**config.mk**
```make
export PLATFORM = asap7
export DESIGN_NAME = hamming_dec_rx_flat
export DESIGN_NICKNAME = d
export VERILOG_FILES = /design/src/rtl/hamming_dec_rx_if.sv /design/src/rtl/hamming_dec_rx.sv /design/src/flat_wrapper.sv
export SDC_FILE = /design/constraint.sdc
export NUM_CORES = 1
export LEC_CHECK = 0
export ABC_AREA = 1
export BUFFER_PORTS_ARGS = -buffer_cell BUFx2_ASAP7_75t_R
export CAP_MARGIN = 20
export CORE_ASPECT_RATIO = 0.9
export CORE_MARGIN = 1.5
export CORE_UTILIZATION = 45
export CORNER = BC
export CTS_BUF_LIST = BUFx4_ASAP7_75t_R
export DETAILED_ROUTE_END_ITERATION = 16
export GPL_TIMING_DRIVEN = 0
export PLACE_DENSITY = 0.68
export RECOVER_POWER = 100
export SLEW_MARGIN = 30
export SYNTH_ARGS = -nofsm -noshare
export SYNTH_HDL_FRONTEND = slang
export SYNTH_SLANG_ARGS = --single-unit
```
**constraint.sdc**
```tcl
# times in ps, capacitances in fF
create_clock -name clk -period 200 [get_ports clk]
set_input_delay 40 -clock clk [delete_from_list [all_inputs] [get_ports clk]]
set_output_delay 40 -clock clk [all_outputs]
set_load 5 [all_outputs]
```
**src/rtl/hamming_dec_rx_if.sv**
```systemverilog
// -----------------------------------------------------------------------------
// hamming_dec_rx_if
// Bundles the serial receive inputs and the decoded/serial outputs of the
// Hamming(15,11) receiver.
//   sl_in      : serial codeword bit, taken when shift=1
//   shift      : bit strobe, one codeword bit per cycle with shift=1
//   frame_rst  : synchronous restart of the word being collected
//   data_par   : corrected 11-bit data word, held until the next decode
//   dout_valid : one-cycle pulse marking an update of data_par/syndrome/err_flag
//   syndrome   : syndrome of the last decoded word
//   err_flag   : last word had a non-zero syndrome
//   err_cnt    : saturating count of corrected words
//   data_out   : serial corrected data, d0 first (0 when so_valid=0)
//   so_valid   : data_out carries a valid data bit
//   busy       : a word is partially collected or being decoded
// master drives the receive inputs; slave is the decoder.
// -----------------------------------------------------------------------------
interface hamming_dec_rx_if;
    logic        sl_in;
    logic        shift;
    logic        frame_rst;
    logic [10:0] data_par;
    logic        dout_valid;
    logic [3:0]  syndrome;
    logic        err_flag;
    logic [7:0]  err_cnt;
    logic        data_out;
    logic        so_valid;
    logic        busy;

    modport master (
        output sl_in, shift, frame_rst,
        input  data_par, dout_valid, syndrome, err_flag, err_cnt,
        input  data_out, so_valid, busy
    );

    modport slave (
        input  sl_in, shift, frame_rst,
        output data_par, dout_valid, syndrome, err_flag, err_cnt,
        output data_out, so_valid, busy
    );
endinterface

```
**src/rtl/hamming_dec_rx.sv**
```systemverilog
// -----------------------------------------------------------------------------
// hamming_dec_rx
// Serial Hamming(15,11) receiver with single-error correction and serial
// re-transmission of the corrected data bits.
// Ports:
//   clk  : sole clock, rising edge
//   RST  : asynchronous active-low reset
//   bus  : hamming_dec_rx_if.slave (serial inputs, decoded and serial outputs)
// A word is collected LSB first (first bit = Hamming position 1). After the
// 15th bit the receiver spends one DECODE cycle; the edge that ends DECODE
// registers data_par/syndrome/err_flag/err_cnt and raises dout_valid. The next
// edge starts an 11-cycle serialisation of d0..d10 on data_out.
// -----------------------------------------------------------------------------
module hamming_dec_rx (
    input  logic              clk,
    input  logic              RST,
    hamming_dec_rx_if.slave   bus
);
    typedef enum logic {COLLECT, DECODE} rx_state_t;
    typedef enum logic {TX_IDLE, TX_SHIFT} tx_state_t;

    rx_state_t   rx_state_q;
    tx_state_t   tx_state_q;
    logic [3:0]  cnt_q;
    logic [14:0] cw_q;
    logic [10:0] data_par_q;
    logic [3:0]  syn_q;
    logic        err_q;
    logic [7:0]  err_cnt_q;
    logic        dout_valid_q;
    logic [3:0]  tx_idx_q;
    logic        data_out_q;
    logic        so_valid_q;

    logic [3:0]  syn_d;
    logic [14:0] cw_fix_d;
    logic [10:0] data_d;

    // Syndrome is the XOR of the positions of all set bits; a non-zero value
    // names the position to flip. Double errors are miscorrected by design.
    always_comb begin
        syn_d    = '0;
        cw_fix_d = cw_q;
        for (int i = 0; i < 15; i++) begin
            if (cw_q[i]) syn_d = syn_d ^ 4'(i + 1);
        end
        for (int i = 0; i < 15; i++) begin
            if (syn_d == 4'(i + 1)) cw_fix_d[i] = ~cw_q[i];
        end
        // Data lives at positions 3,5,6,7,9..15 (indices 2,4,5,6,8..14).
        data_d = {cw_fix_d[14:8], cw_fix_d[6:4], cw_fix_d[2]};
    end

    // Receive FSM: collect 15 bits, then one DECODE cycle. A shift during
    // DECODE is already bit 0 of the next word, so words may run back to back.
    always_ff @(posedge clk or negedge RST) begin
        if (!RST) begin
            rx_state_q   <= COLLECT;
            cnt_q        <= '0;
            cw_q         <= '0;
            data_par_q   <= '0;
            syn_q        <= '0;
            err_q        <= 1'b0;
            err_cnt_q    <= '0;
            dout_valid_q <= 1'b0;
        end else begin
            dout_valid_q <= 1'b0;
            // frame_rst does not cancel a decode already in progress.
            if (rx_state_q == DECODE) begin
                data_par_q   <= data_d;
                syn_q        <= syn_d;
                err_q        <= (syn_d != 4'd0);
                dout_valid_q <= 1'b1;
                if (syn_d != 4'd0 && err_cnt_q != 8'hFF) begin
                    err_cnt_q <= err_cnt_q + 8'd1;
                end
            end
            if (bus.frame_rst) begin
                cnt_q      <= '0;
                rx_state_q <= COLLECT;
            end else begin
                rx_state_q <= COLLECT;
                if (bus.shift) begin
                    cw_q[cnt_q] <= bus.sl_in;
                    if (cnt_q == 4'd14) begin
                        cnt_q      <= '0;
                        rx_state_q <= DECODE;
                    end else begin
                        cnt_q <= cnt_q + 4'd1;
                    end
                end
            end
        end
    end

    // Serial TX FSM: a dout_valid always (re)starts from d0 of the new word.
    always_ff @(posedge clk or negedge RST) begin
        if (!RST) begin
            tx_state_q <= TX_IDLE;
            tx_idx_q   <= '0;
            data_out_q <= 1'b0;
            so_valid_q <= 1'b0;
        end else if (dout_valid_q) begin
            tx_state_q <= TX_SHIFT;
            tx_idx_q   <= 4'd1;
            data_out_q <= data_par_q[0];
            so_valid_q <= 1'b1;
        end else if (tx_state_q == TX_SHIFT) begin
            if (tx_idx_q == 4'd11) begin
                tx_state_q <= TX_IDLE;
                tx_idx_q   <= '0;
                data_out_q <= 1'b0;
                so_valid_q <= 1'b0;
            end else begin
                data_out_q <= data_par_q[tx_idx_q];
                tx_idx_q   <= tx_idx_q + 4'd1;
            end
        end
    end

    assign bus.data_par   = data_par_q;
    assign bus.dout_valid = dout_valid_q;
    assign bus.syndrome   = syn_q;
    assign bus.err_flag   = err_q;
    assign bus.err_cnt    = err_cnt_q;
    assign bus.data_out   = data_out_q;
    assign bus.so_valid   = so_valid_q;
    assign bus.busy       = (cnt_q != 4'd0) || (rx_state_q == DECODE);
endmodule

```
**src/flat_wrapper.sv**
```systemverilog
// flat-port wrapper written by rule: the top's interface ports become plain ports
module hamming_dec_rx_flat 
  (clk, RST, bus_sl_in, bus_shift, bus_frame_rst, bus_data_par, bus_dout_valid, bus_syndrome, bus_err_flag, bus_err_cnt, bus_data_out, bus_so_valid, bus_busy);
  hamming_dec_rx_if bus_i ();
  input  logic clk;
  input  logic RST;
  input wire logic [$bits(bus_i.sl_in)-1:0] bus_sl_in;
  input wire logic [$bits(bus_i.shift)-1:0] bus_shift;
  input wire logic [$bits(bus_i.frame_rst)-1:0] bus_frame_rst;
  output wire logic [$bits(bus_i.data_par)-1:0] bus_data_par;
  output wire logic [$bits(bus_i.dout_valid)-1:0] bus_dout_valid;
  output wire logic [$bits(bus_i.syndrome)-1:0] bus_syndrome;
  output wire logic [$bits(bus_i.err_flag)-1:0] bus_err_flag;
  output wire logic [$bits(bus_i.err_cnt)-1:0] bus_err_cnt;
  output wire logic [$bits(bus_i.data_out)-1:0] bus_data_out;
  output wire logic [$bits(bus_i.so_valid)-1:0] bus_so_valid;
  output wire logic [$bits(bus_i.busy)-1:0] bus_busy;
  assign bus_i.sl_in = bus_sl_in;
  assign bus_i.shift = bus_shift;
  assign bus_i.frame_rst = bus_frame_rst;
  assign bus_data_par = bus_i.data_par;
  assign bus_dout_valid = bus_i.dout_valid;
  assign bus_syndrome = bus_i.syndrome;
  assign bus_err_flag = bus_i.err_flag;
  assign bus_err_cnt = bus_i.err_cnt;
  assign bus_data_out = bus_i.data_out;
  assign bus_so_valid = bus_i.so_valid;
  assign bus_busy = bus_i.busy;
  hamming_dec_rx u_core (.clk(clk), .RST(RST), .bus(bus_i));
endmodule
```
==> results by group, run 1 <==
Yosys
  – #FFs+latches synth: between 50 and 60
  – Synthesis Warnings: 1
  – Mapped Area: 50.61 um^2
  – Distinct cells, synth: 26
  – Synth Area per Inst: between 0.1 and 0.15 um^2
  – Mapped Cells: 365
  – Register area share after synthesis: 38.95%

Detailed routing
  – M2 wire length: between 300 and 400 um
  – Vias/cell: slightly below 6
  – Wirelength per Cell: between 1.5 and 2 um
  – M3 routed WL: between 400 and 500 um
  – DRC: 0
  – Initial DRC Count: 50
  – DR WL M4: between 50 and 60 um
  – Total Routed Length: around 890 um
  – Pre-Repair DR Iteration Count: 3
  – Via count: about 3400
  – Number of routed nets with antenna violations: 0

GRT
  – Number of global-route vias before repair: about 3200
  – Grt ovf: 0
  – Largest net degree at the start of global routing: 53
  – First-pass GRT wire length: ~1500 um
  – Total Routing Usage GR: under 10%

STA
  – Setup TNS: -393.6 ps
  – Tightest Pin Transition: 174.1 ps
  – Final Cycle Share: 112.3%
  – Relative slew margins: approximately 46%
  – Hold Fails Final Rpt: 0
  – Skew final: between 3 and 4 ps
  – Min cycle time layout: 224.6 ps
  – Final Setup Violations: 21
  – RSZ-0062 raised after global routing: yes
  – Setup ws final: -24.60 ps
  – Final-report max-slew violation count: 0
  – Fmax: approximately 4500 MHz

Finish
  – Inserted Diodes: 0
  – FF/Latch Area: slightly below 20 um^2
  – Fin util: a little under three fifths
  – Share of cells above drive strength 1: 32.32%
  – Final Net Count: approximately 500
  – Fillers: ~560
  – Area Overhead vs Synth: 22.65%
  – Footprint of the multi-input gates: roughly 27 um^2

Floorplanning
  – IO Pins: 33
  – Die area: about 190 um^2
  – Die Ht: approximately 13 um
  – Die Span X: ~14 um
  – Starting Density: 46.80%
  – Core ar.: around 110 um^2
  – # rows: 36

Power and ir drop
  – Power Density: between 20000 and 25000 nW/um^2
  – Power Total: between 1 and 1.5 mW
  – Pleak: roughly 38 nW
  – Max IR drop VDD: about 11 mV

Clock tree
  – CTS tree: done
  – Post-CTS Hold Fix Bufs: 0
  – Root Driver: BUFx4
  – Buffer depth of the longest clock path: 2
  – CTS buffer count: 5
  – Clock Pin Slew Worst Setup and Hold Paths: 21 ps
  – H-tree depth: 2
  – Clock Sink Count: 52
  – Worst-Skew Late Latency: 46 ps

Status
  – Failing checks: setup timing
  – Outcome: complete, but fails checks

Run
  – Maxcap violations: 0

Critical path
  – Worst R2R End: u_core.bus.data_par[9]
  – R2R Setup Slk: -25 ps
  – Crit path launch type: register
  – Reg-to-Reg Start: u_core.cw_q[9]
  – Crit Path Class: register to register
  – CP max FO: 4
  – CP Capture Type: register
  – Worst-case reg-to-reg path depth: 7
  – Data required, critical path: 234 ps
  – Crit path DAT: between 200 and 300 ps

Placement
  – Worst slack, placed: -31.72 ps
  – HPWL Detailed: around 670 um
  – IO buf count: 32
  – GPL Wtd Cong: 0.5211

Worst hold path
  – Hold Crit Depth: 2
  – Worst min-delay path class: primary input to register
  – Hold path startpoint: bus_sl_in
  – Hold Path End: u_core.cw_q[14]
-- worst max path at each step --
stage	from	to	slack, ps	cells past startpoint
after global routing	u_core.cw_q[9]	u_core.bus.data_par[9]	-32	7
after floorplan	u_core.cw_q[11]	u_core.bus.err_cnt[4]	-19	8
final	u_core.cw_q[9]	u_core.bus.data_par[9]	-25	7
after detailed placement	u_core.cw_q[5]	u_core.bus.err_cnt[6]	-32	8
after CTS	u_core.cw_q[5]	u_core.bus.err_cnt[6]	-28	8
after global placement	u_core.cw_q[5]	u_core.bus.err_cnt[4]	-31	8
-- area by class of cell --
cell class	instances	area share (%)
plain buffers	16	2.960
clock buffers	6	0.9866
clock inverters	1	0.09396
inverters	52	3.805
multi-input cells	244	44.19
flip-flops and latches	52	31.76
well taps	72	3.383
tie cells	52	3.665
repair buffers	69	9.161
-- timing repair --
action	CTS	global route
resized for setup	11	13
setup buffers	20	16
endpoints found under the setup margin	21	24
pin swaps	13	6
cloned	1	0
-- cell usage in the layout (no fill, tap or decap), drive strengths merged, types with 8 or more instances in the layout --
master and instances:
NOR2 42, OAI21 23, AOI21 10, AO21 32
DFFASRHQN 52, INV 53, XOR2 36, NAND2 42
BUF 91, AND2 10, TIEHI 52, AND3 18
NAND3 8
-- logic make-up (layout without fill, tap and decap cells) --
| logic type | after synthesis | count (layout) | share of synthesized area, % |
|---|---|---|---|
| flip-flops | 52 | 52 | 38.95 |
| AND/OR/NAND/NOR | 127 | 127 | 23.91 |
| AO/OA/AOI/OAI | 75 | 75 | 15.64 |
| XOR/XNOR | 42 | 42 | 13.60 |
| other | 1 | 52 | 0.08643 |
| buffers and inverters | 68 | 144 | 7.808 |
-- report_power, final --
group | switching (mW) | total [mW] | internal, mW
clock network | 0.122 | 0.196 | 0.0741
logic | 0.441 | 0.804 | 0.363
registers | 0.0191 | 0.300 | 0.281
-- through the flow --
stage	instances	instance area, um^2	hold slack (ps)
finish	564	62.07	13.39
global placement	520	57.33	39.65
CTS	548	60.32	12.51
floorplan	416	52.90	23.10
detailed placement	520	57.33	39.48
global route	564	62.07	11.71
-- sequential cells by signal (all words and copies together) (netlist names), 4 cells and up --
register / cells
u_core.cw_q: 15
u_core.bus.data_par: 11
u_core.bus.err_cnt: 8
u_core.bus.syndrome: 4
u_core.cnt_q: 4
u_core.tx_idx_q: 4
-- critical path: stages, from the launching register on --
cell and delay, ps:
DFFASRHQNx1 60, XOR2x1 24, XOR2x2 29, XNOR2x1 26, NOR2x1 30, NAND2x1 22, AOI21x1 10, AOI21x1 9
-- routing by layer --
metal  global-route usage [%]  share of wire (%)
M7                          0                  0
M6                          0                  0
M5                      1.089                1.4
M4                      1.606                6.2
M3                      12.76                 52
M2                      14.02                 40
-- synth_stat cells --
| library cell | instances | area share, % |
|---|---|---|
| OR4x1 | 3 | 0.61 |
| DFFASRHQNx1 | 52 | 39 |
| XOR2x2 | 28 | 8.9 |
| OR2x2 | 3 | 0.52 |
| NAND3x1 | 8 | 2.5 |
| AO32x1 | 3 | 0.69 |
| NOR2x1 | 42 | 7.3 |
| NAND2x2 | 6 | 1.7 |
| TIEHIx1 | 1 | 0.086 |
| AO21x1 | 32 | 5.5 |
| OA21x2 | 3 | 0.61 |
| AND4x1 | 1 | 0.20 |
| AOI221x1 | 1 | 0.40 |
| AND2x2 | 10 | 1.7 |
| XNOR2x1 | 2 | 0.69 |
| AOI21x1 | 10 | 2.3 |
| INVx1 | 52 | 4.5 |
| NAND2x1 | 36 | 6.2 |
| OAI21x1 | 23 | 5.3 |
| BUFx6f | 7 | 2.0 |
| XOR2x1 | 8 | 2.8 |
| BUFx2 | 9 | 1.3 |
| OAI22x1 | 2 | 0.58 |
| AND3x1 | 18 | 3.1 |
| OA211x2 | 1 | 0.23 |
| XNOR2x2 | 4 | 1.3 |
Note: power is estimated with default switching activity, not from simulation.
==> inputs of run 2 (changes only) <==
clock period = 180 ps   (was 200 ps; I/O delays follow)
==> results by group, run 2 (synthesis results as in run 1) <==
Detailed routing
  – DR WL M4: between 50 and 60 um
  – M2 wire length: about 350 um
  – Vias/cell: a little under 6
  – M3 routed WL: approximately 480 um
  – Wirelength per Cell: about 1.6 um
  – Total Routed Length: 900 um
  – DRC: 0
  – Number of routed nets with antenna violations: 0
  – Pre-Repair DR Iteration Count: 4
  – Via count: ~3300
  – Initial DRC Count: 42
  – Uppermost layer routed: M5

Floorplanning
  – IO Pins: 33
  – Die Span X: between 10 and 15 um
  – # rows: 36
  – Starting Density: a little under half
  – Core ar.: 108.1 um^2
  – Die Ht: approximately 13 um
  – Die area: 185.2 um^2

Critical path
  – Critical path's slowest cell: DFFASRHQNx1
  – R2R Setup Slk: -40 ps
  – CP max FO: 5
  – Crit path DAT: about 250 ps
  – Crit path launch type: register
  – Crit Path Class: register to register
  – Worst-case reg-to-reg path depth: 8
  – Most frequent CP cell: XOR2x2
  – Cell Chain, Critical Path: BUFx6f -> XOR2x2 -> XOR2x1 -> XOR2x2 -> NAND2x2 -> OAI21x1 -> BUFx6f -> XOR2x2
  – Slowest cell delay on critical path: about 44 ps
  – Data required, critical path: 212 ps
  – CP Capture Type: register

Finish
  – Biggest register: u_core.cw_q
  – FF/Latch Area: just under 20 um^2
  – Fillers: a little under 600
  – Max FFs per register: 15
  – Inserted Diodes: 0
  – Final Net Count: about 500
  – Area Overhead vs Synth: 21.69%
  – Share of cells above drive strength 1: a little under a third
  – Fin util: roughly 57%
  – Footprint of the multi-input gates: 27.08 um^2
  – Most frequent cells in the layout: DFFASRHQNx1 (52), TIEHIx1 (52), INVx1 (47)

Clock tree
  – Clock Sink Count: 52
  – Root Driver: BUFx4
  – Worst-Skew Late Latency: ~44 ps
  – Buffer depth of the longest clock path: 2
  – CTS tree: done
  – Post-CTS Hold Fix Bufs: 0
  – H-tree depth: 2
  – CTS buffer count: 5
  – Clock Pin Slew Worst Setup and Hold Paths: ~20 ps

Placement
  – IO buf count: 32
  – GPL Wtd Cong: approximately 0.52
  – HPWL Detailed: slightly below 700 um

STA
  – Skew final: roughly 2.7 ps
  – Relative slew margins: 45.61%
  – Min cycle time layout: about 220 ps
  – Setup ws final: -40.23 ps
  – Hold Fails Final Rpt: 0
  – Fmax: around 4500 MHz
  – Final-report max-slew violation count: 0
  – Final Cycle Share: 122.3%
  – Final Setup Violations: 21
  – RSZ-0062 raised after global routing: yes
  – Tightest Pin Transition: approximately 170 ps

Worst hold path
  – Worst min-delay path class: primary input to register
  – Hold Crit Depth: 2

GRT
  – Total Routing Usage GR: between 6 and 7%
  – Largest net degree at the start of global routing: 53
  – Grt ovf: 0
  – First-pass GRT wire length: 1525 um
  – Number of global-route vias before repair: 3300

Run
  – Maxcap violations: 0

Power and ir drop
  – Pleak: approximately 38 nW
  – Power Density: 22590 nW/um^2
  – Power Total: around 1.4 mW
  – Max IR drop VDD: a little over 10 mV

Status
  – Failing checks: setup timing
  – Outcome: complete, but fails checks
run 2: cell count changes in the layout (fill, tap and decap cells not counted):
cell,change
NAND2x1,+4
NAND2x2,-4
BUFx3,-3
INVx1,-2
INVx2,+2
NOR2x1,+2
NOR2x2,-2
INVx5,+1
run 2: cell type report:
| type | instances | area share [%] |
|---|---|---|
| Inverter | 52 | 3.906 |
| Tie cell | 52 | 3.693 |
| Sequential cell | 52 | 32.01 |
| Clock inverter | 2 | 0.2367 |
| Tap cell | 72 | 3.409 |
| Timing Repair Buffer | 67 | 8.925 |
| Clock buffer | 6 | 0.9943 |
| Multi-Input combinational cell | 244 | 43.96 |
| Buffer | 15 | 2.865 |
run 2: repair_timing:
item,in CTS,in global routing
setup endpoints to repair,29,26
cloned,0,0
pin swaps,17,4
setup buffers,28,7
hold endpoints to repair,0,0
resized for setup,17,6
run 2: routing by layer:
metal,vias up,global-route usage (%)
M1,1324,-
M6,0,0
M5,0,1.339
M4,23,1.650
M2,1858,13.76
M3,119,13.75
M7,-,0
run 2: per-stage QoR:
step	setup TNS (ps)	cells	cell area, um^2	hold slack, ps	setup WS, ps
6_report	-731.5	562	61.59	9.431	-40.23
5_1_grt	-880.1	562	61.59	7.514	-46.70
4_1_cts	-762.4	556	61.02	8.402	-41.94
3_5_place_dp	-866.8	520	57.33	40.01	-51.31
3_3_place_gp	-846.5	520	57.33	39.66	-50.85
2_1_floorplan	-581.2	416	52.90	19.10	-38.82
run 2: critical path, delay by kind of cell (launching register included):
| kind | cells | cell delay, ps |
|---|---|---|
| AO/OA/AOI/OAI | 1 | 15 |
| XOR/XNOR | 4 | 103 |
| buffers and inverters | 2 | 34 |
| flip-flops | 1 | 44 |
| AND/OR/NAND/NOR | 1 | 9 |
run 2: final timing paths:
path / from / endpoint
min in group asynchronous: RST / u_core.bus.so_valid
max in group asynchronous: RST / u_core.cw_q[11]
min reg2reg: u_core.bus.data_out / u_core.bus.data_out
max: u_core.cw_q[14] / u_core.bus.err_cnt[0]
min: bus_sl_in / u_core.cw_q[14]
max reg2reg: u_core.cw_q[14] / u_core.bus.err_cnt[0]
run 2: power by group:
group / leakage [nW] / internal [mW] / switching [mW] / total [mW]
clock network: 0.554 / 0.0856 / 0.142 / 0.227
registers: 5.59 / 0.312 / 0.0210 / 0.333
logic: 31.6 / 0.373 / 0.457 / 0.830
total: 37.7 / 0.771 / 0.620 / 1.39
